Note: the PDK is modified. The flow below ran on ASAP7 with modified .lib files, in which the cells' delays, pin capacitances and power were randomly rescaled. The results are therefore not those of the original ASAP7. The other PDK files (.lef, .gds, wire RC) are unchanged.

## config.mk

```make
export PLATFORM = asap7
export DESIGN_NAME = mac_accumulator_flat
export DESIGN_NICKNAME = d
export VERILOG_FILES = /design/src/rtl/mac_pkg.sv /design/src/rtl/mac_accumulator_if.sv /design/src/rtl/mac_acc_add.sv /design/src/rtl/mac_accumulator.sv /design/src/flat_wrapper.sv
export SDC_FILE = /design/constraint.sdc
export NUM_CORES = 1
export LEC_CHECK = 0
export BC_NLDM_LIB_FILES = /design/modified/asap7sc7p5t_AO_RVT_FF_nldm_211120.lib /design/modified/asap7sc7p5t_INVBUF_RVT_FF_nldm_220122.lib /design/modified/asap7sc7p5t_OA_RVT_FF_nldm_211120.lib /design/modified/asap7sc7p5t_SIMPLE_RVT_FF_nldm_211120.lib /design/modified/asap7sc7p5t_SEQ_RVT_FF_nldm_220123.lib
export BUFFER_PORTS_ARGS = -buffer_cell BUFx2_ASAP7_75t_R
export CAP_MARGIN = 25
export CORE_UTILIZATION = 45
export CORNER = BC
export DETAILED_ROUTE_END_ITERATION = 6
export PLACE_DENSITY = 0.72
export SYNTH_ARGS = -nofsm -noshare
export SYNTH_HDL_FRONTEND = slang
export SYNTH_HIERARCHICAL = 1
export SYNTH_MINIMUM_KEEP_SIZE = 0
export SYNTH_SLANG_ARGS = --single-unit
```

## constraint.sdc

```tcl
# times in ps, capacitances in fF
create_clock -name clk -period 440 [get_ports clk]
set_input_delay 88 -clock clk [delete_from_list [all_inputs] [get_ports clk]]
set_output_delay 88 -clock clk [all_outputs]
set_load 0.5 [all_outputs]
```

## src/rtl/mac_pkg.sv

```systemverilog
// Shared types and default widths for the MAC accumulator.
// Builds with or without MAC_ACC_SATURATE_EN; this package is the same in both builds.
package mac_pkg;

    localparam int unsigned ACC_W_DEF = 16;
    localparam int unsigned CNT_W_DEF = 8;

    typedef enum logic [0:0] {
        StAcc,
        StHold
    } mac_state_e;

endpackage

```

## src/rtl/mac_accumulator_if.sv

```systemverilog
// Beat input and frame-result output handshakes of the MAC accumulator.
// Master is the environment side; slave is the accumulator side.
interface mac_accumulator_if
    import mac_pkg::*;
#(
    parameter int unsigned ACC_W = ACC_W_DEF,
    parameter int unsigned CNT_W = CNT_W_DEF
);

    logic             in_valid;
    logic             in_ready;
    logic [5:0]       in_sum;
    logic             in_carry;
    logic             in_last;
    logic             out_valid;
    logic             out_ready;
    logic [ACC_W-1:0] out_acc;
    logic [CNT_W-1:0] out_beats;
    logic             out_ovf;

    modport master (
        output in_valid, in_sum, in_carry, in_last, out_ready,
        input  in_ready, out_valid, out_acc, out_beats, out_ovf
    );

    modport slave (
        input  in_valid, in_sum, in_carry, in_last, out_ready,
        output in_ready, out_valid, out_acc, out_beats, out_ovf
    );

endinterface

```

## src/rtl/mac_acc_add.sv

```systemverilog
// ACC_W-bit adder returning sum and carry-out.
// With MAC_ACC_SATURATE_EN defined the sum clamps to all-ones on carry-out.
module mac_acc_add #(
    parameter int unsigned ACC_W = 16
) (
    input  logic [ACC_W-1:0] i_a,
    input  logic [ACC_W-1:0] i_b,
    output logic [ACC_W-1:0] o_sum,
    output logic             o_carry
);

    logic [ACC_W:0] w_full;

    assign w_full  = {1'b0, i_a} + {1'b0, i_b};
    assign o_carry = w_full[ACC_W];

`ifdef MAC_ACC_SATURATE_EN
    assign o_sum = o_carry ? {ACC_W{1'b1}} : w_full[ACC_W-1:0];
`else
    assign o_sum = w_full[ACC_W-1:0];
`endif

endmodule

```

## src/rtl/mac_accumulator.sv

```systemverilog
// Frame accumulator for {carry, sum} beats with a one-deep result hold stage.
// Accumulator overflow behaviour depends on MAC_ACC_SATURATE_EN (see mac_acc_add).
module mac_accumulator
    import mac_pkg::*;
#(
    parameter int unsigned ACC_W = ACC_W_DEF,
    parameter int unsigned CNT_W = CNT_W_DEF
) (
    input logic               clk,
    input logic               rst,
    mac_accumulator_if.slave  bus
);

    mac_state_e       r_state;
    mac_state_e       w_state_d;
    logic [ACC_W-1:0] r_acc;
    logic [ACC_W-1:0] w_acc_d;
    logic [ACC_W-1:0] w_base_acc;
    logic [ACC_W-1:0] w_beat;
    logic [ACC_W-1:0] w_add_sum;
    logic [CNT_W-1:0] r_beats;
    logic [CNT_W-1:0] w_beats_d;
    logic [CNT_W-1:0] w_base_beats;
    logic             r_ovf;
    logic             w_ovf_d;
    logic             w_base_ovf;
    logic             w_add_carry;
    logic             w_out_valid;
    logic             w_in_ready;
    logic             w_accept;
    logic             w_handoff;

    assign w_out_valid = (r_state == StHold);
    assign w_in_ready  = !w_out_valid || bus.out_ready;
    assign w_accept    = bus.in_valid && w_in_ready;
    assign w_handoff   = w_out_valid && bus.out_ready;
    assign w_beat      = {{(ACC_W-7){1'b0}}, bus.in_carry, bus.in_sum};

    // A handoff clears the frame before any beat on the same edge is added.
    assign w_base_acc   = w_handoff ? '0 : r_acc;
    assign w_base_beats = w_handoff ? '0 : r_beats;
    assign w_base_ovf   = w_handoff ? 1'b0 : r_ovf;

    mac_acc_add #(
        .ACC_W (ACC_W)
    ) u_add (
        .i_a     (w_base_acc),
        .i_b     (w_beat),
        .o_sum   (w_add_sum),
        .o_carry (w_add_carry)
    );

    always_comb begin
        w_state_d = r_state;
        w_acc_d   = r_acc;
        w_beats_d = r_beats;
        w_ovf_d   = r_ovf;
        if (w_accept) begin
            w_acc_d   = w_add_sum;
            w_beats_d = (w_base_beats == {CNT_W{1'b1}}) ? w_base_beats
                                                         : w_base_beats + CNT_W'(1);
            w_ovf_d   = w_base_ovf | w_add_carry;
            w_state_d = bus.in_last ? StHold : StAcc;
        end else if (w_handoff) begin
            w_acc_d   = '0;
            w_beats_d = '0;
            w_ovf_d   = 1'b0;
            w_state_d = StAcc;
        end
    end

    always_ff @(posedge clk or posedge rst) begin
        if (rst) begin
            r_state <= StAcc;
            r_acc   <= '0;
            r_beats <= '0;
            r_ovf   <= 1'b0;
        end else begin
            r_state <= w_state_d;
            r_acc   <= w_acc_d;
            r_beats <= w_beats_d;
            r_ovf   <= w_ovf_d;
        end
    end

    assign bus.in_ready  = w_in_ready;
    assign bus.out_valid = w_out_valid;
    assign bus.out_acc   = r_acc;
    assign bus.out_beats = r_beats;
    assign bus.out_ovf   = r_ovf;

endmodule

```

## src/flat_wrapper.sv

```systemverilog
// flat-port wrapper written by rule: the top's interface ports become plain ports
module mac_accumulator_flat import mac_pkg::*;
#(
    parameter int unsigned ACC_W = ACC_W_DEF,
    parameter int unsigned CNT_W = CNT_W_DEF
)
  (clk, rst, bus_in_valid, bus_in_sum, bus_in_carry, bus_in_last, bus_out_ready, bus_in_ready, bus_out_valid, bus_out_acc, bus_out_beats, bus_out_ovf);
  mac_accumulator_if #(.ACC_W(ACC_W), .CNT_W(CNT_W)) bus_i ();
  input logic clk;
  input logic rst;
  input wire logic [$bits(bus_i.in_valid)-1:0] bus_in_valid;
  input wire logic [$bits(bus_i.in_sum)-1:0] bus_in_sum;
  input wire logic [$bits(bus_i.in_carry)-1:0] bus_in_carry;
  input wire logic [$bits(bus_i.in_last)-1:0] bus_in_last;
  input wire logic [$bits(bus_i.out_ready)-1:0] bus_out_ready;
  output wire logic [$bits(bus_i.in_ready)-1:0] bus_in_ready;
  output wire logic [$bits(bus_i.out_valid)-1:0] bus_out_valid;
  output wire logic [$bits(bus_i.out_acc)-1:0] bus_out_acc;
  output wire logic [$bits(bus_i.out_beats)-1:0] bus_out_beats;
  output wire logic [$bits(bus_i.out_ovf)-1:0] bus_out_ovf;
  assign bus_i.in_valid = bus_in_valid;
  assign bus_i.in_sum = bus_in_sum;
  assign bus_i.in_carry = bus_in_carry;
  assign bus_i.in_last = bus_in_last;
  assign bus_i.out_ready = bus_out_ready;
  assign bus_in_ready = bus_i.in_ready;
  assign bus_out_valid = bus_i.out_valid;
  assign bus_out_acc = bus_i.out_acc;
  assign bus_out_beats = bus_i.out_beats;
  assign bus_out_ovf = bus_i.out_ovf;
  mac_accumulator #(.ACC_W(ACC_W), .CNT_W(CNT_W)) u_core (.clk(clk), .rst(rst), .bus(bus_i));
endmodule
```

## asap7_excerpts/config.mk

```make
# Excerpt of asap7/config.mk
# A value set with ?= is a default, which the design's own settings replace.
export DONT_USE_CELLS          = *x1p*_ASAP7* *xp*_ASAP7*
export DONT_USE_CELLS          += SDF* ICG*
export PLACE_DENSITY ?= 0.60
export MIN_ROUTING_LAYER       ?= M2
export MIN_CLK_ROUTING_LAYER   ?= M4
export MAX_ROUTING_LAYER       ?= M7
```

## asap7_excerpts/tech.lef

```lef
# Excerpt of asap7/lef/asap7_tech_1x_201209.lef
LAYER M1
  TYPE ROUTING ;
  DIRECTION VERTICAL ;
  PITCH 0.036 ;
  WIDTH 0.018 ;
END M1
LAYER M2
  TYPE ROUTING ;
  DIRECTION HORIZONTAL ;
  WIDTH 0.018 ;
  PITCH 0.045 0.036 ;
END M2
LAYER M3
  TYPE ROUTING ;
  DIRECTION VERTICAL ;
  PITCH 0.036 ;
  WIDTH 0.018 ;
END M3
LAYER M4
  TYPE ROUTING ;
  DIRECTION HORIZONTAL ;
  PITCH 0.048 ;
  WIDTH 0.024 ;
END M4
LAYER M5
  TYPE ROUTING ;
  DIRECTION VERTICAL ;
  PITCH 0.048 ;
  WIDTH 0.024 ;
END M5
LAYER M6
  TYPE ROUTING ;
  DIRECTION HORIZONTAL ;
  PITCH 0.064 ;
  WIDTH 0.032 ;
END M6
LAYER M7
  TYPE ROUTING ;
  DIRECTION VERTICAL ;
  PITCH 0.064 ;
  WIDTH 0.032 ;
  TYPE ROUTING ;
  DIRECTION VERTICAL ;
END M7
# Excerpt of asap7/lef/asap7sc7p5t_28_R_1x_220121a.lef
SITE asap7sc7p5t
  CLASS CORE ;
  SIZE 0.054 BY 0.270 ;
END asap7sc7p5t
```

## asap7_excerpts/setRC.tcl

```tcl
# Excerpt of asap7/setRC.tcl
# kohm/um and fF/um, for estimates until the routed wires are extracted.
set_layer_rc -layer M2 -resistance 4.62311E-02 -capacitance 1.84542E-01
set_layer_rc -layer M3 -resistance 3.63251E-02 -capacitance 1.53955E-01
set_layer_rc -layer M4 -resistance 2.03083E-02 -capacitance 1.89434E-01
set_layer_rc -layer M5 -resistance 1.93005E-02 -capacitance 1.71593E-01
set_layer_rc -layer M6 -resistance 1.18619E-02 -capacitance 1.76146E-01
set_layer_rc -layer M7 -resistance 1.25311E-02 -capacitance 1.47030E-01
set_wire_rc -signal -resistance 3.23151E-02 -capacitance 1.73323E-01
set_wire_rc -clock -resistance 5.13971E-02 -capacitance 1.44549E-01
```

## asap7_excerpts/modified/cells.lib

```liberty
/* modified .lib: these are not the original PDK's values */
/* An excerpt, not the whole library; the values are the modified ones that the flow read. Cells:
   for some kinds of gate, the type with the most total area after synthesis (run 1). Some cells of
   the worst setup path after synthesis (run 1) are included. Delay tables are given for some arcs
   of that path, cut to the rows and columns near its slews and loads. Of an arc's conditions, only
   those that set its delay on the path are kept. The other tables are samples, cut to their first
   index points. Units and nominal conditions, the same in each file, are given once. Other cells,
   attributes and tables are omitted. */
/* /design/modified/asap7sc7p5t_AO_RVT_FF_nldm_211120.lib (modified) */
library (asap7sc7p5t_AO_RVT_FF_nldm_211120) {
  delay_model : table_lookup;
  capacitive_load_unit (1,ff);
  leakage_power_unit : "1pW";
  time_unit : "1ps";
  voltage_unit : "1V";
  nom_voltage : 0.77;
  lu_table_template (delay_template_7x7_x1) {
    variable_1 : input_net_transition;
    variable_2 : total_output_net_capacitance;
  }
  cell (AO21x1_ASAP7_75t_R) {
    area : 0.08748;
    leakage_power () {
      value : 138.606;
    }
    pin (Y) {
      direction : output;
      function : "(A1 * A2) + (B)";
      max_capacitance : 46.08;
    }
    pin (A1) {
      direction : input;
      capacitance : 0.75641;
      rise_capacitance : 0.75641;
      fall_capacitance : 0.746148;
    }
    pin (A2) {
      direction : input;
      capacitance : 0.773691;
      rise_capacitance : 0.773691;
      fall_capacitance : 0.773481;
    }
    pin (B) {
      direction : input;
      capacitance : 0.774045;
      rise_capacitance : 0.764718;
      fall_capacitance : 0.774045;
    }
  }
  cell (AOI211x1_ASAP7_75t_R) {
    area : 0.17496;
    pin (Y) {
      direction : output;
      function : "(!A1 * !B * !C) + (!A2 * !B * !C)";
      max_capacitance : 46.08;
      timing () {
        related_pin : "A1";
        timing_sense : negative_unate;
        timing_type : combinational;
        cell_rise (delay_template_7x7_x1) {
          index_1 ("10, 20");
          index_2 ("2.88, 5.76");
          values ( \
            "18.3441, 28.8934", \
            "20.1275, 30.6875" \
          );
        }
      }
    }
    pin (A1) {
      direction : input;
      capacitance : 1.11724;
      rise_capacitance : 1.10666;
      fall_capacitance : 1.11724;
    }
    pin (A2) {
      direction : input;
      capacitance : 1.21634;
      rise_capacitance : 1.19705;
      fall_capacitance : 1.21634;
    }
    pin (B) {
      direction : input;
      capacitance : 1.18959;
      rise_capacitance : 1.16969;
      fall_capacitance : 1.18959;
    }
    pin (C) {
      direction : input;
      capacitance : 1.29281;
      rise_capacitance : 1.29281;
      fall_capacitance : 1.2908;
    }
  }
}
/* /design/modified/asap7sc7p5t_INVBUF_RVT_FF_nldm_220122.lib (modified) */
library (asap7sc7p5t_INVBUF_RVT_FF_nldm_211120) {
  lu_table_template (delay_template_7x7_x1) {
    variable_1 : input_net_transition;
    variable_2 : total_output_net_capacitance;
  }
  cell (BUFx4f_ASAP7_75t_R) {
    area : 0.11664;
    leakage_power () {
      value : 349.654;
    }
    pin (Y) {
      direction : output;
      function : "A";
      max_capacitance : 184.32;
      timing () {
        related_pin : "A";
        timing_sense : positive_unate;
        timing_type : combinational;
        cell_rise (delay_template_7x7_x1) {
          index_1 ("5, 10, 20");
          index_2 ("5.76, 11.52, 23.04");
          values ( \
            "9.09869, 11.6311, 16.4797", \
            "10.026, 12.577, 17.4227", \
            "11.6653, 14.2051, 19.0336" \
          );
        }
      }
    }
    pin (A) {
      direction : input;
      capacitance : 1.39514;
      rise_capacitance : 1.39514;
      fall_capacitance : 1.39442;
    }
  }
  cell (INVx1_ASAP7_75t_R) {
    area : 0.04374;
    leakage_power () {
      value : 41.7487;
    }
    pin (Y) {
      direction : output;
      function : "!A";
      max_capacitance : 46.08;
      timing () {
        related_pin : "A";
        timing_sense : negative_unate;
        timing_type : combinational;
        cell_fall (delay_template_7x7_x1) {
          index_1 ("5, 10, 20, 40");
          index_2 ("1.44, 2.88");
          values ( \
            "7.01667, 10.7023", \
            "8.73038, 12.5067", \
            "11.1762, 15.7948", \
            "14.3184, 20.5637" \
          );
        }
      }
    }
    pin (A) {
      direction : input;
      capacitance : 0.608507;
      rise_capacitance : 0.608473;
      fall_capacitance : 0.608507;
    }
  }
}
/* /design/modified/asap7sc7p5t_OA_RVT_FF_nldm_211120.lib (modified) */
library (asap7sc7p5t_OA_RVT_FF_nldm_211120) {
  lu_table_template (delay_template_7x7_x1) {
    variable_1 : input_net_transition;
    variable_2 : total_output_net_capacitance;
  }
  cell (OA21x2_ASAP7_75t_R) {
    area : 0.10206;
    leakage_power () {
      value : 181.141;
    }
    pin (Y) {
      direction : output;
      function : "(A1 * B) + (A2 * B)";
      max_capacitance : 92.16;
    }
    pin (A1) {
      direction : input;
      capacitance : 0.77913;
      rise_capacitance : 0.768751;
      fall_capacitance : 0.77913;
    }
    pin (A2) {
      direction : input;
      capacitance : 0.817097;
      rise_capacitance : 0.817097;
      fall_capacitance : 0.81701;
    }
    pin (B) {
      direction : input;
      capacitance : 0.801764;
      rise_capacitance : 0.801764;
      fall_capacitance : 0.792858;
    }
  }
  cell (OAI21x1_ASAP7_75t_R) {
    area : 0.11664;
    pin (Y) {
      direction : output;
      function : "(!A1 * !A2) + (!B)";
      max_capacitance : 46.08;
      timing () {
        related_pin : "A2";
        timing_sense : negative_unate;
        timing_type : combinational;
        cell_fall (delay_template_7x7_x1) {
          index_1 ("20, 40, 80");
          index_2 ("0.72, 1.44, 2.88");
          values ( \
            "7.529, 9.13878, 12.0295", \
            "9.15156, 11.1401, 14.5608", \
            "11.0522, 13.6062, 17.9613" \
          );
        }
      }
    }
    pin (A1) {
      direction : input;
      capacitance : 1.5614;
      rise_capacitance : 1.5614;
      fall_capacitance : 1.5434;
    }
    pin (A2) {
      direction : input;
      capacitance : 1.35944;
      rise_capacitance : 1.35779;
      fall_capacitance : 1.35944;
    }
    pin (B) {
      direction : input;
      capacitance : 1.7374;
      rise_capacitance : 1.73662;
      fall_capacitance : 1.7374;
    }
  }
}
/* /design/modified/asap7sc7p5t_SIMPLE_RVT_FF_nldm_211120.lib (modified) */
library (asap7sc7p5t_SIMPLE_RVT_FF_nldm_250407) {
  lu_table_template (delay_template_7x7) {
    variable_1 : input_net_transition;
    variable_2 : total_output_net_capacitance;
  }
  power_lut_template (power_template_7x7) {
    variable_1 : input_transition_time;
    variable_2 : total_output_net_capacitance;
  }
  cell (AND2x2_ASAP7_75t_R) {
    area : 0.08748;
    cell_leakage_power : 178.21;
    leakage_power () {
      value : 178.21;
    }
    pin (Y) {
      direction : output;
      function : "(A * B)";
      max_capacitance : 92.16;
      timing () {
        related_pin : "A";
        timing_sense : positive_unate;
        timing_type : combinational;
        cell_fall (delay_template_7x7) {
          index_1 ("5, 10, 20, 40, 80");
          index_2 ("1.44, 2.88, 5.76");
          values ( \
            "14.3452, 16.5337, 20.2539", \
            "15.9951, 18.1837, 21.9083", \
            "19.2212, 21.4109, 25.1395", \
            "24.3292, 26.6154, 30.4252", \
            "31.5638, 34.0409, 37.9994" \
          );
        }
      }
      internal_power () {
        related_pin : "B";
        rise_power (power_template_7x7) {
          index_1 ("5, 10");
          index_2 ("1.44, 2.88, 5.76");
          values ( \
            "0.600573, 0.620628, 0.639932", \
            "0.591492, 0.609022, 0.630278" \
          );
        }
      }
    }
    pin (A) {
      direction : input;
      capacitance : 0.599459;
      rise_capacitance : 0.599459;
      fall_capacitance : 0.58749;
    }
    pin (B) {
      direction : input;
      capacitance : 0.611632;
      rise_capacitance : 0.610707;
      fall_capacitance : 0.611632;
    }
  }
  cell (FAx1_ASAP7_75t_R) {
    area : 0.20412;
    pin (CON) {
      direction : output;
      function : "(!A * !B) + (!A * !CI) + (!B * !CI)";
      max_capacitance : 46.08;
      timing () {
        related_pin : "CI";
        timing_sense : negative_unate;
        timing_type : combinational;
        when : "(!A * B)";
        cell_rise (delay_template_7x7) {
          index_1 ("5, 10");
          index_2 ("0.72, 1.44");
          values ( \
            "8.48912, 10.9349", \
            "9.38713, 11.8487" \
          );
        }
      }
    }
    pin (SN) {
      direction : output;
      function : "(A * B * !CI) + (A * !B * CI) + (!A * B * CI) + (!A * !B * !CI)";
      max_capacitance : 46.08;
    }
    pin (A) {
      direction : input;
      capacitance : 2.08415;
      rise_capacitance : 2.08415;
      fall_capacitance : 2.08223;
    }
    pin (B) {
      direction : input;
      capacitance : 2.28682;
      rise_capacitance : 2.28348;
      fall_capacitance : 2.28682;
    }
    pin (CI) {
      direction : input;
      capacitance : 1.68432;
      rise_capacitance : 1.68202;
      fall_capacitance : 1.68432;
    }
  }
  cell (MAJx2_ASAP7_75t_R) {
    area : 0.13122;
    cell_leakage_power : 206.517;
    leakage_power () {
      value : 206.517;
    }
    pin (Y) {
      direction : output;
      function : "(A * B) + (A * C) + (B * C)";
      max_capacitance : 92.16;
    }
    pin (A) {
      direction : input;
      capacitance : 0.673291;
      rise_capacitance : 0.673291;
      fall_capacitance : 0.672979;
    }
    pin (B) {
      direction : input;
      capacitance : 1.27571;
      rise_capacitance : 1.26444;
      fall_capacitance : 1.27571;
    }
    pin (C) {
      direction : input;
      capacitance : 1.0986;
      rise_capacitance : 1.096;
      fall_capacitance : 1.0986;
    }
  }
  cell (NAND2x1_ASAP7_75t_R) {
    area : 0.08748;
    cell_leakage_power : 89.818;
    leakage_power () {
      value : 89.818;
    }
    pin (Y) {
      direction : output;
      function : "(!A) + (!B)";
      max_capacitance : 46.08;
      timing () {
        related_pin : "A";
        timing_sense : negative_unate;
        timing_type : combinational;
        cell_rise (delay_template_7x7) {
          index_1 ("5, 10, 20");
          index_2 ("0.72, 1.44");
          values ( \
            "8.76308, 11.0256", \
            "10.6152, 12.8913", \
            "13.8926, 16.6007" \
          );
        }
      }
    }
    pin (A) {
      direction : input;
      capacitance : 0.960292;
      rise_capacitance : 0.960292;
      fall_capacitance : 0.930326;
    }
    pin (B) {
      direction : input;
      capacitance : 0.961689;
      rise_capacitance : 0.960257;
      fall_capacitance : 0.961689;
    }
  }
  cell (NOR2x1_ASAP7_75t_R) {
    area : 0.08748;
    cell_leakage_power : 110.554;
    leakage_power () {
      value : 110.554;
    }
    pin (Y) {
      direction : output;
      function : "(!A * !B)";
      max_capacitance : 46.08;
      timing () {
        related_pin : "B";
        timing_sense : negative_unate;
        timing_type : combinational;
        cell_fall (delay_template_7x7) {
          index_1 ("10, 20, 40");
          index_2 ("1.44, 2.88, 5.76");
          values ( \
            "9.70738, 13.4597, 20.7365", \
            "12.2264, 16.703, 24.0871", \
            "15.5331, 21.4079, 30.5529" \
          );
        }
      }
    }
    pin (A) {
      direction : input;
      capacitance : 1.00228;
      rise_capacitance : 0.96853;
      fall_capacitance : 1.00228;
    }
    pin (B) {
      direction : input;
      capacitance : 1.01585;
      rise_capacitance : 1.01585;
      fall_capacitance : 1.01405;
    }
  }
  cell (OR2x2_ASAP7_75t_R) {
    area : 0.08748;
    cell_leakage_power : 180.49;
    leakage_power () {
      value : 180.49;
    }
    pin (Y) {
      direction : output;
      function : "(A) + (B)";
      max_capacitance : 92.16;
      timing () {
        related_pin : "A";
        timing_sense : positive_unate;
        timing_type : combinational;
        cell_rise (delay_template_7x7) {
          index_1 ("5, 10, 20");
          index_2 ("1.44, 2.88, 5.76");
          values ( \
            "9.2844, 10.8154, 13.5142", \
            "10.2989, 11.8258, 14.5297", \
            "12.2108, 13.7378, 16.4345" \
          );
        }
      }
    }
    pin (A) {
      direction : input;
      capacitance : 0.516707;
      rise_capacitance : 0.50536;
      fall_capacitance : 0.516707;
    }
    pin (B) {
      direction : input;
      capacitance : 0.514838;
      rise_capacitance : 0.514838;
      fall_capacitance : 0.514324;
    }
  }
  cell (TIEHIx1_ASAP7_75t_R) {
    area : 0.04374;
    cell_leakage_power : 1.02052;
    leakage_power () {
      value : 1.02052;
    }
    pin (H) {
      direction : output;
      function : "1";
    }
  }
  cell (XOR2x1_ASAP7_75t_R) {
    area : 0.17496;
    pin (Y) {
      direction : output;
      function : "(A * !B) + (!A * B)";
      max_capacitance : 46.08;
      timing () {
        related_pin : "B";
        timing_sense : positive_unate;
        timing_type : combinational;
        when : "!A";
        cell_fall (delay_template_7x7) {
          index_1 ("10, 20");
          index_2 ("0.72, 1.44");
          values ( \
            "17.3743, 18.814", \
            "20.4563, 21.8767" \
          );
        }
      }
    }
    pin (A) {
      direction : input;
      capacitance : 1.64944;
      rise_capacitance : 1.64944;
      fall_capacitance : 1.63707;
    }
    pin (B) {
      direction : input;
      capacitance : 1.64601;
      rise_capacitance : 1.64601;
      fall_capacitance : 1.58645;
    }
  }
  cell (XOR2x2_ASAP7_75t_R) {
    area : 0.16038;
    cell_leakage_power : 176.646;
    leakage_power () {
      value : 176.646;
    }
    pin (Y) {
      direction : output;
      function : "(A * !B) + (!A * B)";
      max_capacitance : 92.16;
      internal_power () {
        related_pin : "B";
        rise_power (power_template_7x7) {
          index_1 ("5, 10, 20");
          index_2 ("1.44, 2.88");
          values ( \
            "1.28645, 1.29988", \
            "1.27426, 1.29042", \
            "1.26737, 1.28252" \
          );
        }
      }
    }
    pin (A) {
      direction : input;
      capacitance : 0.965951;
      rise_capacitance : 0.891157;
      fall_capacitance : 0.965951;
    }
    pin (B) {
      direction : input;
      capacitance : 1.04929;
      rise_capacitance : 1.04929;
      fall_capacitance : 1.04294;
    }
  }
}
/* /design/modified/asap7sc7p5t_SEQ_RVT_FF_nldm_220123.lib (modified) */
library (asap7sc7p5t_SEQ_RVT_FF_nldm_220123) {
  lu_table_template (delay_template_7x7) {
    variable_1 : input_net_transition;
    variable_2 : total_output_net_capacitance;
  }
  power_lut_template (passive_power_template_7x1) {
    variable_1 : input_transition_time;
  }
  cell (DFFASRHQNx1_ASAP7_75t_R) {
    area : 0.37908;
    leakage_power () {
      value : 215.458;
    }
    pin (QN) {
      direction : output;
      function : "IQN";
      max_capacitance : 46.08;
      timing () {
        related_pin : "CLK";
        timing_sense : non_unate;
        timing_type : rising_edge;
        cell_rise (delay_template_7x7) {
          index_1 ("5, 10, 20");
          index_2 ("0.72, 1.44, 2.88");
          values ( \
            "33.2495, 36.4282, 41.6749", \
            "34.6131, 37.8009, 43.0501", \
            "37.0501, 40.2383, 45.487" \
          );
        }
      }
    }
    pin (CLK) {
      direction : input;
      capacitance : 0.543404;
      rise_capacitance : 0.543404;
      fall_capacitance : 0.543195;
      internal_power () {
        when : "(!D * !RESETN * !SETN * !QN)";
        rise_power (passive_power_template_7x1) {
          index_1 ("5, 10");
          values ( \
            "0.24084, 0.237355" \
          );
        }
      }
    }
    pin (D) {
      direction : input;
      capacitance : 0.673303;
      rise_capacitance : 0.673303;
      fall_capacitance : 0.670152;
    }
    pin (RESETN) {
      direction : input;
      capacitance : 0.867142;
      rise_capacitance : 0.867142;
      fall_capacitance : 0.864327;
    }
    pin (SETN) {
      direction : input;
      capacitance : 1.25762;
      rise_capacitance : 1.25508;
      fall_capacitance : 1.25762;
    }
    ff (IQN,IQNN) {
      clear : "!SETN";
      clocked_on : "CLK";
      next_state : "!D";
      preset : "!RESETN";
    }
  }
}
```

The following results are with the modified .lib, not the original.
Yosys cells after proc, flatten, opt, wreduce, memory -nomap -nowiden. Cells that the tools add are included.

Register bits: 26. Latch bits: 0. Bits in writable memories: 0. Memory bits (read-only): 0. Bits of input ports: 12. Output and inout port bits: 27. Logic and storage cells: 23. Memories kept: 0.

Add/subtract/negate cells: 2. Multiply operators: 0. Div/mod/pow operators: 0. Order comparisons: 0. Equality and inequality tests: 1. Shift operators: 0. Muxes and demuxes: 10. Bitwise logic cells: 1. Reduce and logical (&&, ||, !) cells: 5.

Operators by type and width (number): $mux W16 (2); $mux W8 (3); $add A16 B7 Y17 (1); $add A8 B1 Y8 const B (1); $eq A8 B8 Y1 const B (1); $mux W1 (5); $logic_and A1 B1 Y1 (2); $reduce_bool A2 Y1 (1); $logic_not A1 Y1 (1); $logic_or A1 B1 Y1 (1); $or A1 B1 Y1 (1).

Logic depth before layout (Yosys ltp). Gate-level depths: netlist (run 1).

Depth in word-level cells: 5. Mapped depth: 14. Mapped depth without buffers: 13.

Modules after synthesis. The synthesis (run 1) kept the hierarchy.

Modules (own cells, without submodules): mac_accumulator (instances 1, cells an instance 147, area an instance 19.770 um^2, sequential area each 9.856 um^2); mac_acc_add (instances 1, cells an instance 119, area an instance 13.953 um^2, sequential area each 0.000 um^2).

Worst setup path before layout (run 1). No wires, ideal clock.

Path type: input to register. Start point: input port bus_out_ready. End point: register u_core.r_acc[14] (netlist: u_core/bus.out_acc[14]). Setup time: 4.9 ps. Arrival time: 307.8 ps. Data required time: 435.1 ps. Slack: 127.3 ps. Cell stages on the path: 13. Cells stage by stage: AND2x2 -> BUFx4f -> NOR2x1 -> AND2x2 -> FAx1 -> INVx1 -> AO221x2 -> AOI211x1 -> OAI21x1 -> AO221x1 -> XOR2x1 -> AND2x2 -> AO21x1.

Word-level cells in the longest chain between the ends: 4.

RTL lines: start, declared (RTL line flat_wrapper.sv:15) `input wire logic [$bits(bus_i.out_ready)-1:0] bus_out_ready;`; $logic_and A1 B1 Y1 (RTL line mac_accumulator.sv:36) `assign w_handoff = w_out_valid && bus.out_ready;`; $mux W16 (RTL line mac_accumulator.sv:40) `assign w_base_acc = w_handoff ? '0 : r_acc;`; via u_core.w_base_acc[0] (RTL line mac_accumulator.sv:18) `logic [ACC_W-1:0] w_base_acc;`; $add A16 B7 Y17 (RTL line mac_acc_add.sv:14) `assign w_full = {1'b0, i_a} + {1'b0, i_b};`; via u_core.w_add_sum[14] (RTL line mac_accumulator.sv:20) `logic [ACC_W-1:0] w_add_sum;`; $mux W16 (RTL line mac_accumulator.sv:58) `if (w_accept) begin`; via u_core.w_acc_d[14] (RTL line mac_accumulator.sv:17) `logic [ACC_W-1:0] w_acc_d;`; end signal, assigned (RTL line mac_accumulator.sv:80) `r_acc <= w_acc_d;`; end, declared (RTL line mac_accumulator.sv:16) `logic [ACC_W-1:0] r_acc;`.

The timed path passes the listed nets, and every way through them passes these cells. A chain may end at the register's enable or synchronous reset.

Worst setup path after layout (run 1). Same ends and word-level chain as after synthesis.

Cells and area after synthesis (run 1), for the excerpt's cell types.
Instances and area: DFFASRHQNx1 (number 26, area 9.856 um^2); AND2x2 (number 33, area 2.887 um^2); XOR2x2 (number 18, area 2.887 um^2); AO21x1 (number 28, area 2.449 um^2); MAJx2 (number 15, area 1.968 um^2); NOR2x1 (number 22, area 1.925 um^2); INVx1 (number 37, area 1.618 um^2); XOR2x1 (number 6, area 1.050 um^2); OA21x2 (number 8, area 0.816 um^2); NAND2x1 (number 8, area 0.700 um^2); OR2x2 (number 5, area 0.437 um^2); BUFx4f (number 2, area 0.233 um^2); OAI21x1 (number 2, area 0.233 um^2); FAx1 (number 1, area 0.204 um^2); AOI211x1 (number 1, area 0.175 um^2); TIEHIx1 (number 1, area 0.044 um^2); other types (24) (number 53, area 6.240 um^2); total (number 266, area 33.724 um^2).

Worst setup path after synthesis (run 1), arc by arc. No wires, ideal clock.

Path type: input to register. Input arrival: 88.0 ps.

Arc by arc: AND2x2 (arc B->Y, transitions rise->rise, input slew 0.0 ps, load 4.98 fF, arc delay 18.2 ps, output arrival 106.2 ps); BUFx4f (arc A->Y, transitions rise->rise, input slew 18.2 ps, load 10.16 fF, arc delay 13.3 ps, output arrival 119.5 ps); NOR2x1 (arc B->Y, transitions rise->fall, input slew 11.4 ps, load 3.61 fF, arc delay 15.8 ps, output arrival 135.3 ps); AND2x2 (arc A->Y, transitions fall->fall, input slew 25.2 ps, load 1.68 fF, arc delay 20.9 ps, output arrival 156.2 ps); FAx1 (arc CI->CON, transitions fall->rise, input slew 8.0 ps, load 0.61 fF, arc delay 8.7 ps, output arrival 164.9 ps); INVx1 (arc A->Y, transitions rise->fall, input slew 16.2 ps, load 1.70 fF, arc delay 11.0 ps, output arrival 175.9 ps); AO221x2 (arc B2->Y, transitions fall->fall, input slew 13.5 ps, load 2.78 fF, arc delay 28.3 ps, output arrival 204.2 ps); AOI211x1 (arc A1->Y, transitions fall->rise, input slew 13.4 ps, load 3.36 fF, arc delay 20.7 ps, output arrival 224.9 ps); OAI21x1 (arc A2->Y, transitions rise->fall, input slew 34.6 ps, load 1.69 fF, arc delay 11.2 ps, output arrival 236.0 ps); AO221x1 (arc B2->Y, transitions fall->fall, input slew 14.4 ps, load 1.59 fF, arc delay 24.4 ps, output arrival 260.4 ps); XOR2x1 (arc B->Y, transitions fall->fall, input slew 12.6 ps, load 0.59 fF, arc delay 17.9 ps, output arrival 278.3 ps); AND2x2 (arc A->Y, transitions fall->fall, input slew 9.8 ps, load 0.77 fF, arc delay 14.9 ps, output arrival 293.3 ps); AO21x1 (arc B->Y, transitions fall->fall, input slew 5.5 ps, load 0.67 fF, arc delay 14.5 ps, output arrival 307.8 ps).

Arrival time: 307.8 ps. Data required time: 435.1 ps. Slack: 127.3 ps.

The following results are with the modified .lib, not the original.
==> run metrics, run 1 <==
status finished, final reports clean; layout net count 374; max-cap viol count 0; RePlAce Congestion 0.543; total number of vias 2400; Routed M4 length 43 um; vias in the first global route 2281; Cell Chain, Critical Path BUFx2 -> AND2x2 -> NOR2x1 -> AND2x2 -> FAx1 -> INVx1 -> AO221x2 -> AOI211x1 -> OAI21x1 -> AO221x1 -> XOR2x1 -> AND2x2 -> AO21x1; # hold bufs at CTS 0; routed wl M3 278 um; filler cell count 420; Antenna Cells 0; critical path fanouts, max 23; Bufs on Longest Clock Path 2; Clock Sinks 26; chip height 10.7 um; Req. time, crit path 459 ps; M4 Use GR 0.0123; drt initial violations 42; grt total ovfl 0; WL/cell 1.38 um; Worst Setup End Kind flop; routing usage on M2 0.151; Starting Density 0.469; Routed Antenna Nets 0; Post-Synthesis Cells 266; synth unique cells 40; M3 usage 0.132; RSZ-0062 raised after global routing false; register bit total from synthesis 26; Worst path top cell family by delay simple AND/OR/NAND/NOR gates; Crit path top cell by count AND2x2; area growth from synthesis to layout 20.3%; core area 71.9 um^2; synth warn 34; Leak 36.0 nW; layout cell share with drive strength beyond 1 0.393; post-synthesis compound-gate area fraction 0.190; largest net degree at the start of global routing 27; maximum level of the CTS H-tree 1; most frequent cell after synthesis INVx1; Initial DRT Pass Iterations 3; top post-synthesis cells by count 37 x INVx1, 33 x AND2x2, 28 x AO21x1, 26 x DFFASRHQNx1, 22 x NOR2x1; largest family of logic cells by synthesized area simple AND/OR/NAND/NOR gates; Slew Limit Fails 0; Worst Max-Slew Pin Slew 185 ps; most used routing layer M2; first-pass GRT wire length 977 um; Syn Area/Cell 0.127 um^2; Max Clk Rate 2.88 GHz; # rows 31; Cell Pwr Density 13900 nW/um^2; Hold Crit Class flop to flop; maximum vdd drop 2.69 mV; num ports 39; mean number of vias per cell 5.70; pre-CTS setup slack 70.8 ps; Clock Pin Slew Worst Setup and Hold Paths 19 ps; final WL 581 um; Final Hold Viols 0; Post-Route Skew 3.26 ps; post-synth design cell area 33.7 um^2; setup TNS 0 ps; Relative slew margins 0.422; largest area contributor in the netlist DFFASRHQNx1; Die Area 114 um^2; top cell type's share of synthesized area 0.292; DP Wirelength 466 um; minimum clock period 347 ps; Area contributors post-synth DFFASRHQNx1 29%, AND2x2 8.6%, XOR2x2 8.6%; adder-cell area share of the yosys netlist 0.0644; CP Buf/Inv Count 2; Total Routing Usage GR 0.0649; Max stage delay on crit path 47 ps; DRT M2 WL 240 um; TritonCTS clock tree done; Tcrit/Tclk final 0.789; Residual DRC 0; TritonCTS Buffers 3; Port Buffers 38; CTS Root Cell BUFx2; main flop type after synthesis DFFASRHQNx1; Post-CTS Resized 0; simple-gate share of the synthesized area 0.245; xor-xnor portion of the synthesized cell area 0.141; Skew-Pair Late Insertion Delay 24 ps; WP data arrival 367 ps; Slowest cell on crit path AND2x2; sequential share of the synthesized area 0.292; floorplan die width 10.7 um; CP startpoint kind input port; critical path type input port to flop; Final Setup Violations 0; asr flop ratio synth 1.00; postcts setup bufs 0; final worst slack 92.8 ps
placed cells by master, fill, tap and decap left out, types with 2 or more instances in the layout:
| master | n |
|---|---|
| AND3x1 | 9 |
| NAND2x1 | 8 |
| XOR2x1 | 6 |
| XOR2x2 | 18 |
| MAJx2 | 15 |
| OA211x2 | 6 |
| INVx1 | 37 |
| NOR3x1 | 3 |
| OR4x1 | 2 |
| BUFx2 | 41 |
| XNOR2x2 | 4 |
| OR2x2 | 5 |
| TIELOx1 | 33 |
| OR2x4 | 2 |
| DFFASRHQNx1 | 26 |
| AO32x1 | 3 |
| OAI21x1 | 2 |
| TIEHIx1 | 26 |
| AO221x1 | 3 |
| AND2x2 | 33 |
| INVx2 | 2 |
| OR3x1 | 3 |
| OA21x2 | 8 |
| AO21x1 | 28 |
| NOR2x1 | 22 |
routing by layer:
metal | vias to the layer above | share of wire
M2 | 1285 | 0.41
M4 | 23 | 0.074
M6 | 0 | 0
M1 | 993 | -
M5 | 0 | 0.031
M3 | 99 | 0.48
M7 | - | 0
power by group:
group	internal, mW	switching, mW	leakage (nW)
registers	0.0864	0.0214	3.26
logic	0.237	0.186	32.5
clock network	0.00608	0.0272	0.262
cell type report:
| type | count | area (um^2) | share of cell area |
|---|---|---|---|
| tie | 59 | 2.58 | 0.0636 |
| inverter | 39 | 1.74 | 0.0428 |
| multi-input combinational | 194 | 21.6 | 0.532 |
| clock buffer | 3 | 0.219 | 0.00539 |
| tap | 62 | 1.81 | 0.0446 |
| sequential | 26 | 9.86 | 0.243 |
| timing repair buffer | 38 | 2.77 | 0.0683 |
tightest hold or removal path: stages, from the launching register on:
cell and delay [ps]:
DFFASRHQNx1 35, INVx1 8, AO32x1 14
state kept, by name, summed over array words and instances (netlist names):
register	cells
u_core/bus.out_beats	8
u_core/bus.out_ovf	1
u_core/bus.out_acc	16
u_core/bus.out_valid	1
per-stage QoR:
step                hold slack [ps]  total power [mW]  instance area (um^2)   util  std cells
detailed placement             44.7             0.532                  40.3  0.561        418
floorplan                      43.2             0.477                  36.2      -        323
global placement               44.9             0.530                  40.3  0.561        418
global route                   46.4             0.587                  40.6  0.564        421
finish                         44.8             0.564                  40.6  0.564        421
CTS                            44.7             0.565                  40.6  0.564        421
final timing paths:
path | cells past startpoint | slack [ps] | startpoint | to
max | 13 | 93 | bus_out_ready | u_core/bus.out_acc[14]
max in group asynchronous | 2 | 305 | rst | u_core/bus.out_acc[13]
max reg2reg | 13 | 96 | u_core/bus.out_valid | u_core/bus.out_acc[14]
min | 2 | 45 | u_core/bus.out_ovf | u_core/bus.out_ovf
min in group asynchronous | 2 | 109 | rst | u_core/bus.out_acc[4]
min reg2reg | 2 | 45 | u_core/bus.out_ovf | u_core/bus.out_ovf
kinds of logic after synthesis:
family	Yosys count
AO/OA/AOI/OAI	59
buffers and inverters	44
other	2
adder cells (fa/ha/maj)	16
AND/OR/NAND/NOR	90
XOR/XNOR	29
flip-flops	26
Note: power is estimated with default switching activity, not from simulation.
==> run 2: changes to the inputs <==
--- a/config.mk
+++ b/config.mk
@@ -5,13 +5,14 @@
 export SDC_FILE = /design/constraint.sdc
 export NUM_CORES = 1
 export LEC_CHECK = 0
+export ABC_AREA = 1
 export BC_NLDM_LIB_FILES = /design/modified/asap7sc7p5t_AO_RVT_FF_nldm_211120.lib /design/modified/asap7sc7p5t_INVBUF_RVT_FF_nldm_220122.lib /design/modified/asap7sc7p5t_OA_RVT_FF_nldm_211120.lib /design/modified/asap7sc7p5t_SIMPLE_RVT_FF_nldm_211120.lib /design/modified/asap7sc7p5t_SEQ_RVT_FF_nldm_220123.lib
 export BUFFER_PORTS_ARGS = -buffer_cell BUFx2_ASAP7_75t_R
 export CAP_MARGIN = 25
 export CORE_UTILIZATION = 45
 export CORNER = BC
 export DETAILED_ROUTE_END_ITERATION = 6
-export PLACE_DENSITY = 0.72
+export PLACE_DENSITY = 0.71
 export SYNTH_ARGS = -nofsm -noshare
 export SYNTH_HDL_FRONTEND = slang
 export SYNTH_HIERARCHICAL = 1
==> constraint.sdc (replaced) <==
# times in ps, capacitances in fF
create_clock -name clk -period 320 [get_ports clk]
set_input_delay 64 -clock clk [delete_from_list [all_inputs] [get_ports clk]]
set_output_delay 64 -clock clk [all_outputs]
set_load 0.5 [all_outputs]
The following results are with the modified .lib, not the original.
==> run 2 against run 1 <==
Compared with the run above:
- non-clock buffer count grew 4
- core utilization decreased by 2.6 points
- via count up 14%
- final area increased by 13%
==> run metrics, run 2 <==
status finished, final reports clean; Clk pwr share 0.065 (+0.006); HP Start u_core/bus.out_beats[7]; Cell Chain, Critical Path NOR2x2 -> BUFx6f -> NOR2x1 -> NAND2x2 -> NAND2x2 -> OR2x4 -> OR3x2 -> AOI21x1 -> OAI21x1 -> NAND2x2 -> AND2x2 -> AO21x1; largest area contributor in the netlist DFFASRHQNx1; most frequent cell after synthesis INVx1; Hold Crit Class flop to flop; total number of vias 2743 (+14%); WL/cell 1.42 um (+2.6%); Total Routing Usage GR 0.0693 (+0.00433); RePlAce Congestion 0.529 (-2.7%); maximum vdd drop 4.12 mV (+53%); Max Clk Rate 3.46 GHz; chip height 11.3 um (+5.7%); final WL 684 um (+18%); Die Area 127 um^2 (+12%); area growth from synthesis to layout 18.3%; M4 Use GR 0.0136 (+0.00130); Routed M4 length 49 um (+14%); Max stage delay on crit path 63 ps (+16 ps); post-synth design cell area 38.6 um^2 (+14%); CP startpoint kind flop; Bufs on Longest Clock Path 2 (unchanged); Crit path top cell by count NAND2x2; reg2reg end u_core/bus.out_acc[10]; # rows 34 (+9.7%); M3 usage 0.141 (+0.00894); most common cell after layout, fill and taps aside INVx1; core area 84.8 um^2 (+18%); register bit total from synthesis 26 (unchanged); num ports 39 (unchanged); synth warn 34 (unchanged); first-pass GRT wire length 1.15 mm (+18%); layout net count 429 (+15%); RSZ-0062 raised after global routing false; vias in the first global route 2606 (+14%); setup TNS 0 ps (unchanged); Post-Route Skew 2.98 ps (-0.282 ps); Post-Synthesis Cells 326 (+23%); mean number of vias per cell 5.68 (-0.38%); Hold Crit Endpoint u_core/bus.out_beats[7]; DP Wirelength 565 um (+21%); drt initial violations 71 (+69%); most frequent cells in the layout 56 x INVx1, 41 x BUFx2, 30 x NOR2x1; Worst Max-Slew Pin Slew 60.9 ps (-124 ps); Routed Antenna Nets 0 (unchanged); combinational share of power 0.755 (+0.005); Starting Density 0.455 (-0.0138); Initial DRT Pass Iterations 2 (-1); grt total ovfl 0 (unchanged); Area contributors post-synth DFFASRHQNx1 26%, NOR2x1 6.8%, XNOR2x1 6.8%; critical path fanouts, max 16 (-30%); critical path type flop to flop; Slowest cell on crit path DFFASRHQNx1; Residual DRC 0 (unchanged); WHS Path Cells 1 (-1); worst r2r src u_core/bus.out_valid; postcts setup bufs 0 (unchanged); post-route cell area 45.7 um^2 (+13%); Worst Setup End Kind flop; Cell Pwr Density 18700 nW/um^2 (+35%); Port Buffers 38 (unchanged); max FFs per register 16 (unchanged); P_int 0.427 mW (+30%); Leak 41.1 nW (+14%); worst r2r path cells 12 (-1); layout cell share with drive strength beyond 1 0.316 (-0.0771); most used routing layer M2; top cell type's share of synthesized area 0.255 (-0.0370); power share of the sequential group 0.180 (-0.011); Antenna Cells 0 (unchanged); Sw Share 0.502 (+0.0860); WP data arrival 303 ps (-63 ps); Final Setup Violations 0 (unchanged); Clock Pin Slew Worst Setup and Hold Paths 24 ps (+5 ps); largest net degree at the start of global routing 27 (unchanged); floorplan die width 11.3 um (+5.7%); Relative slew margins 0.810 (+0.387); TritonCTS clock tree done; maximum level of the CTS H-tree 1 (unchanged); Syn Area/Cell 0.118 um^2 (-6.6%); Post-CTS Resized 0 (unchanged); minimum clock period 289 ps; CTS Root Cell BUFx2; routed wl M3 341 um (+23%); TritonCTS Buffers 3 (unchanged); max-cap viol count 0 (unchanged); main flop type after synthesis DFFASRHQNx1; Req. time, crit path 334 ps (-125 ps); Clock Sinks 26 (unchanged); Slew Limit Fails 0 (unchanged); # hold bufs at CTS 0 (unchanged); placed cell areas 45.4 um^2 (+12%); sequential share of the synthesized area 0.255 (-0.0370); NetSw 0.429 mW (+83%); top post-synthesis cells by count 56 x INVx1, 30 x NOR2x1, 26 x AO21x1, 26 x DFFASRHQNx1, 24 x OR2x2; Skew-Pair Late Insertion Delay 25 ps (about the same); flop2flop setup slack 31 ps (-65 ps); asr flop ratio synth 1.00 (unchanged); DRT M2 WL 271 um (+13%); routing usage on M2 0.167 (+0.0164); synth unique cells 33 (-18%); Tcrit/Tclk final 0.903; total design power 0.856 mW (+52%); Final Hold Viols 0 (unchanged)
-- run 2: cell types whose count changed in the layout (fill, tap and decap cells not counted), moves of 13 or more --
cell	before	now
XOR2x2	18	5
INVx1	37	56
NAND2x1	8	23
OR2x2	5	24
AND2x2	33	19
OAI21x1	2	20
XNOR2x1	1	15
-- run 2: how the worst max path moves through the flow --
| stage | start | slack [ps] | endpoint |
|---|---|---|---|
| after CTS | u_core/bus.out_valid | 34 | u_core/bus.out_acc[10] |
| after global placement | bus_out_ready | 21 | u_core/bus.out_acc[12] |
| after detailed placement | bus_out_ready | 17 | u_core/bus.out_acc[10] |
| final | u_core/bus.out_valid | 31 | u_core/bus.out_acc[10] |
| after global routing | u_core/bus.out_valid | 18 | u_core/bus.out_acc[10] |
| after floorplan | bus_out_ready | 52 | u_core/bus.out_acc[12] |
-- run 2: layout make-up --
type / count / area [um^2]
inverters: 59 / 2.67
repair buffers: 42 / 3.18
clock inverters: 1 / 0.0875
multi-input cells: 233 / 25.4
fillers: 508 / 39.1
well taps: 68 / 1.98
flip-flops and latches: 26 / 9.86
clock buffers: 3 / 0.219
tie cells: 51 / 2.23
-- run 2: power by group through the flow --
stage / combinational (mW) / clock [mW] / sequential (mW)
after global placement: 0.642 / 0 / 0.157
after floorplan: 0.568 / 0 / 0.151
after CTS: 0.648 / 0.0558 / 0.154
after global routing: 0.680 / 0.0582 / 0.157
after detailed placement: 0.647 / 0 / 0.157
final: 0.647 / 0.0557 / 0.154
-- run 2: kinds of logic (layout without fill, tap and decap cells) --
family	after synthesis	in the layout	synth area share
buf+inv	65	105	0.0835
fa+ha+maj	8	8	0.0291
simple gates	130	130	0.323
flops	26	26	0.255
xor+xnor	28	28	0.125
compound gates	67	67	0.182
other cells	2	51	0.00227
-- run 2: critical path, delay by kind of cell (launching register included) --
kind | cells | cell delay, ps
flops | 1 | 63
compound gates | 3 | 35
buf+inv | 1 | 14
simple gates | 8 | 153
-- run 2: metrics by stage --
stage,utilization,setup WS (ps),hold slack [ps],cells
finish,0.539,31.0,39.9,483
global route,0.539,18.0,40.2,483
CTS,0.539,34.0,39.3,483
detailed placement,0.535,16.9,38.9,479
global placement,0.535,21.1,38.5,479
floorplan,-,52.2,36.6,375
-- run 2: metal layers --
| layer | part of all wire | up-vias |
|---|---|---|
| M1 | - | 1098 |
| M2 | 0.40 | 1505 |
| M3 | 0.50 | 118 |
| M4 | 0.072 | 22 |
| M5 | 0.032 | 0 |
| M6 | 0 | 0 |
| M7 | 0 | - |
==> run 3: changes to the inputs <==
--- a/config.mk
+++ b/config.mk
@@ -11,8 +11,9 @@
 export CAP_MARGIN = 25
 export CORE_UTILIZATION = 45
 export CORNER = BC
+export CTS_CLUSTER_SIZE = 8
 export DETAILED_ROUTE_END_ITERATION = 6
-export PLACE_DENSITY = 0.71
+export PLACE_DENSITY = 0.75
 export SYNTH_ARGS = -nofsm -noshare
 export SYNTH_HDL_FRONTEND = slang
 export SYNTH_HIERARCHICAL = 1
The following results are with the modified .lib, not the original.
==> run 3 against run 2 <==
Compared with the run above:
- die area is the same
- clock skew grew 0.52 ps
- global-route usage shrank 0.095 points
- combinational power is essentially flat
- sequential power is essentially flat
- worst setup slack gained 22 ps
- critical path type is now input port to flop
- cell count grew 0.21%
==> run metrics, run 3 (synthesis gave the netlist of run 2 again) <==
Cell Chain, Critical Path BUFx2 -> INVx5 -> NOR2x2 -> BUFx6f -> NOR2x1 -> XNOR2x1 -> NOR2x1 -> AOI21x1 -> AOI21x1 -> OR3x1 -> NAND2x2 -> AND2x2 -> AO21x1; maximum level of the CTS H-tree 1 (unchanged); Post-Route Skew 3.50 ps (+0.523 ps); Post-CTS Resized 0 (unchanged); worst r2r src u_core/bus.out_valid; first-pass GRT wire length 1.13 mm (-1.4%); minimum clock period 267 ps (-21.6 ps); Die Area 127 um^2 (unchanged); floorplan die width 11.3 um (unchanged); WP data arrival 280 ps (-23 ps); Bufs on Longest Clock Path 2 (unchanged); filler cell count 477 (-6.1%); Final Hold Viols 0 (unchanged); Final Setup Violations 0 (unchanged); WHS Path Cells 1 (unchanged); # rows 34 (unchanged); TritonCTS clock tree done; Req. time, crit path 333 ps (about the same); total number of vias 2659 (-3.1%); # hold bufs at CTS 0 (unchanged); Routed Antenna Nets 0 (unchanged); area growth from synthesis to layout 18.5%; final WL 676 um (-1.2%); critical path type input port to flop; RSZ-0062 raised after global routing false; Leak 41.2 nW (+0.36%); max FFs per register 16 (unchanged); Clock Sinks 26 (unchanged); Max Clk Rate 3.74 GHz (+8.1%); Port Buffers 38 (unchanged); HP Start u_core/bus.out_beats[7]; status finished, final reports clean; Relative slew margins 0.846 (+0.0365); Slew Limit Fails 0 (unchanged); CTS Root Cell BUFx2; DP Wirelength 549 um (-2.9%); largest net degree at the start of global routing 27 (unchanged); maximum vdd drop 4.96 mV (+20%); worst r2r path cells 12 (unchanged); Max stage delay on crit path 32 ps (-31 ps); Final Util 0.540 (+0.00103); total design power 0.855 mW (-0.16%); reg2reg end u_core/bus.out_acc[15]; Antenna Cells 0 (unchanged); layout cell share with drive strength beyond 1 0.317 (+0.00165); layout net count 430 (+0.23%); Residual DRC 0 (unchanged); Skew-Pair Late Insertion Delay 26 ps (about the same); flop2flop setup slack 63 ps (+32 ps); TritonCTS Buffers 3 (unchanged); Hold Crit Class flop to flop; Starting Density 0.455 (unchanged); mean number of vias per cell 5.49 (-3.3%); chip height 11.3 um (unchanged); WL/cell 1.40 um (-1.4%); CP startpoint kind input port; vias in the first global route 2603 (-0.12%); Worst Setup End Kind flop; num ports 39 (unchanged); drt initial violations 25 (-65%); setup TNS 0 ps (unchanged); max-cap viol count 0 (unchanged); critical path fanouts, max 22 (+6); Cell Pwr Density 18700 nW/um^2 (-0.35%); Worst Max-Slew Pin Slew 49.2 ps (-11.7 ps); core area 84.8 um^2 (unchanged); RePlAce Congestion 0.514 (-2.9%); Total Routing Usage GR 0.0683 (-0.000953); Hold Crit Endpoint u_core/bus.out_beats[7]; most frequent cells in the layout 56 x INVx1, 41 x BUFx2, 30 x NOR2x1; most common cell after layout, fill and taps aside INVx1; Tcrit/Tclk final 0.836 (-0.0674); Slowest cell on crit path XNOR2x1; Initial DRT Pass Iterations 3 (+1); Clock Pin Slew Worst Setup and Hold Paths 24 ps (about the same); postcts setup bufs 0 (unchanged); grt total ovfl 0 (unchanged)
-- run 3: stage by stage --
step	setup WS (ps)	hold slack [ps]	instances	area (um^2)
3_5_place_dp	29.4	38.0	480	45.4
6_report	52.6	39.0	484	45.8
2_1_floorplan	52.2	36.6	375	40.8
3_3_place_gp	32.0	38.0	480	45.4
5_1_grt	46.6	39.7	484	45.8
4_1_cts	56.1	38.7	484	45.8
-- run 3: report_power, final --
group	internal, mW	total, mW	switching [mW]
clock	0.00975	0.0545	0.0447
sequential	0.121	0.152	0.0306
combinational	0.296	0.648	0.352
-- run 3: critical path, delay by kind of cell --
kind	cells	cell delay [ps]
xor+xnor	1	32
compound gates	3	44
simple gates	6	94
buf+inv	3	35
-- run 3: cell type report --
cell class,count,area [um^2],share of cell area
tap,68,1.98,0.0433
timing repair buffer,43,3.27,0.0714
tie,51,2.23,0.0488
inverter,59,2.67,0.0583
clock buffer,3,0.219,0.00478
clock inverter,1,0.0875,0.00191
multi-input combinational,233,25.4,0.556
sequential,26,9.86,0.215
-- run 3: worst max-delay path by stage --
| stage | startpoint | endpoint | depth (start not counted) |
|---|---|---|---|
| after global placement | bus_out_ready | u_core/bus.out_acc[12] | 14 |
| after floorplan | bus_out_ready | u_core/bus.out_acc[12] | 14 |
| final | bus_out_ready | u_core/bus.out_acc[11] | 13 |
| after detailed placement | bus_out_ready | u_core/bus.out_acc[12] | 14 |
| after global routing | bus_out_ready | u_core/bus.out_acc[14] | 13 |
| after CTS | bus_out_ready | u_core/bus.out_acc[12] | 14 |
-- run 3: layer usage --
metal / vias to the layer above / wire length, um / global-route usage
M1: 1095 / - / -
M3: 97 / 336 / 0.142
M7: - / 0 / 0
M5: 0 / 15 / 0.0147
M4: 23 / 48 / 0.0149
M6: 0 / 0 / 0
M2: 1444 / 276 / 0.160
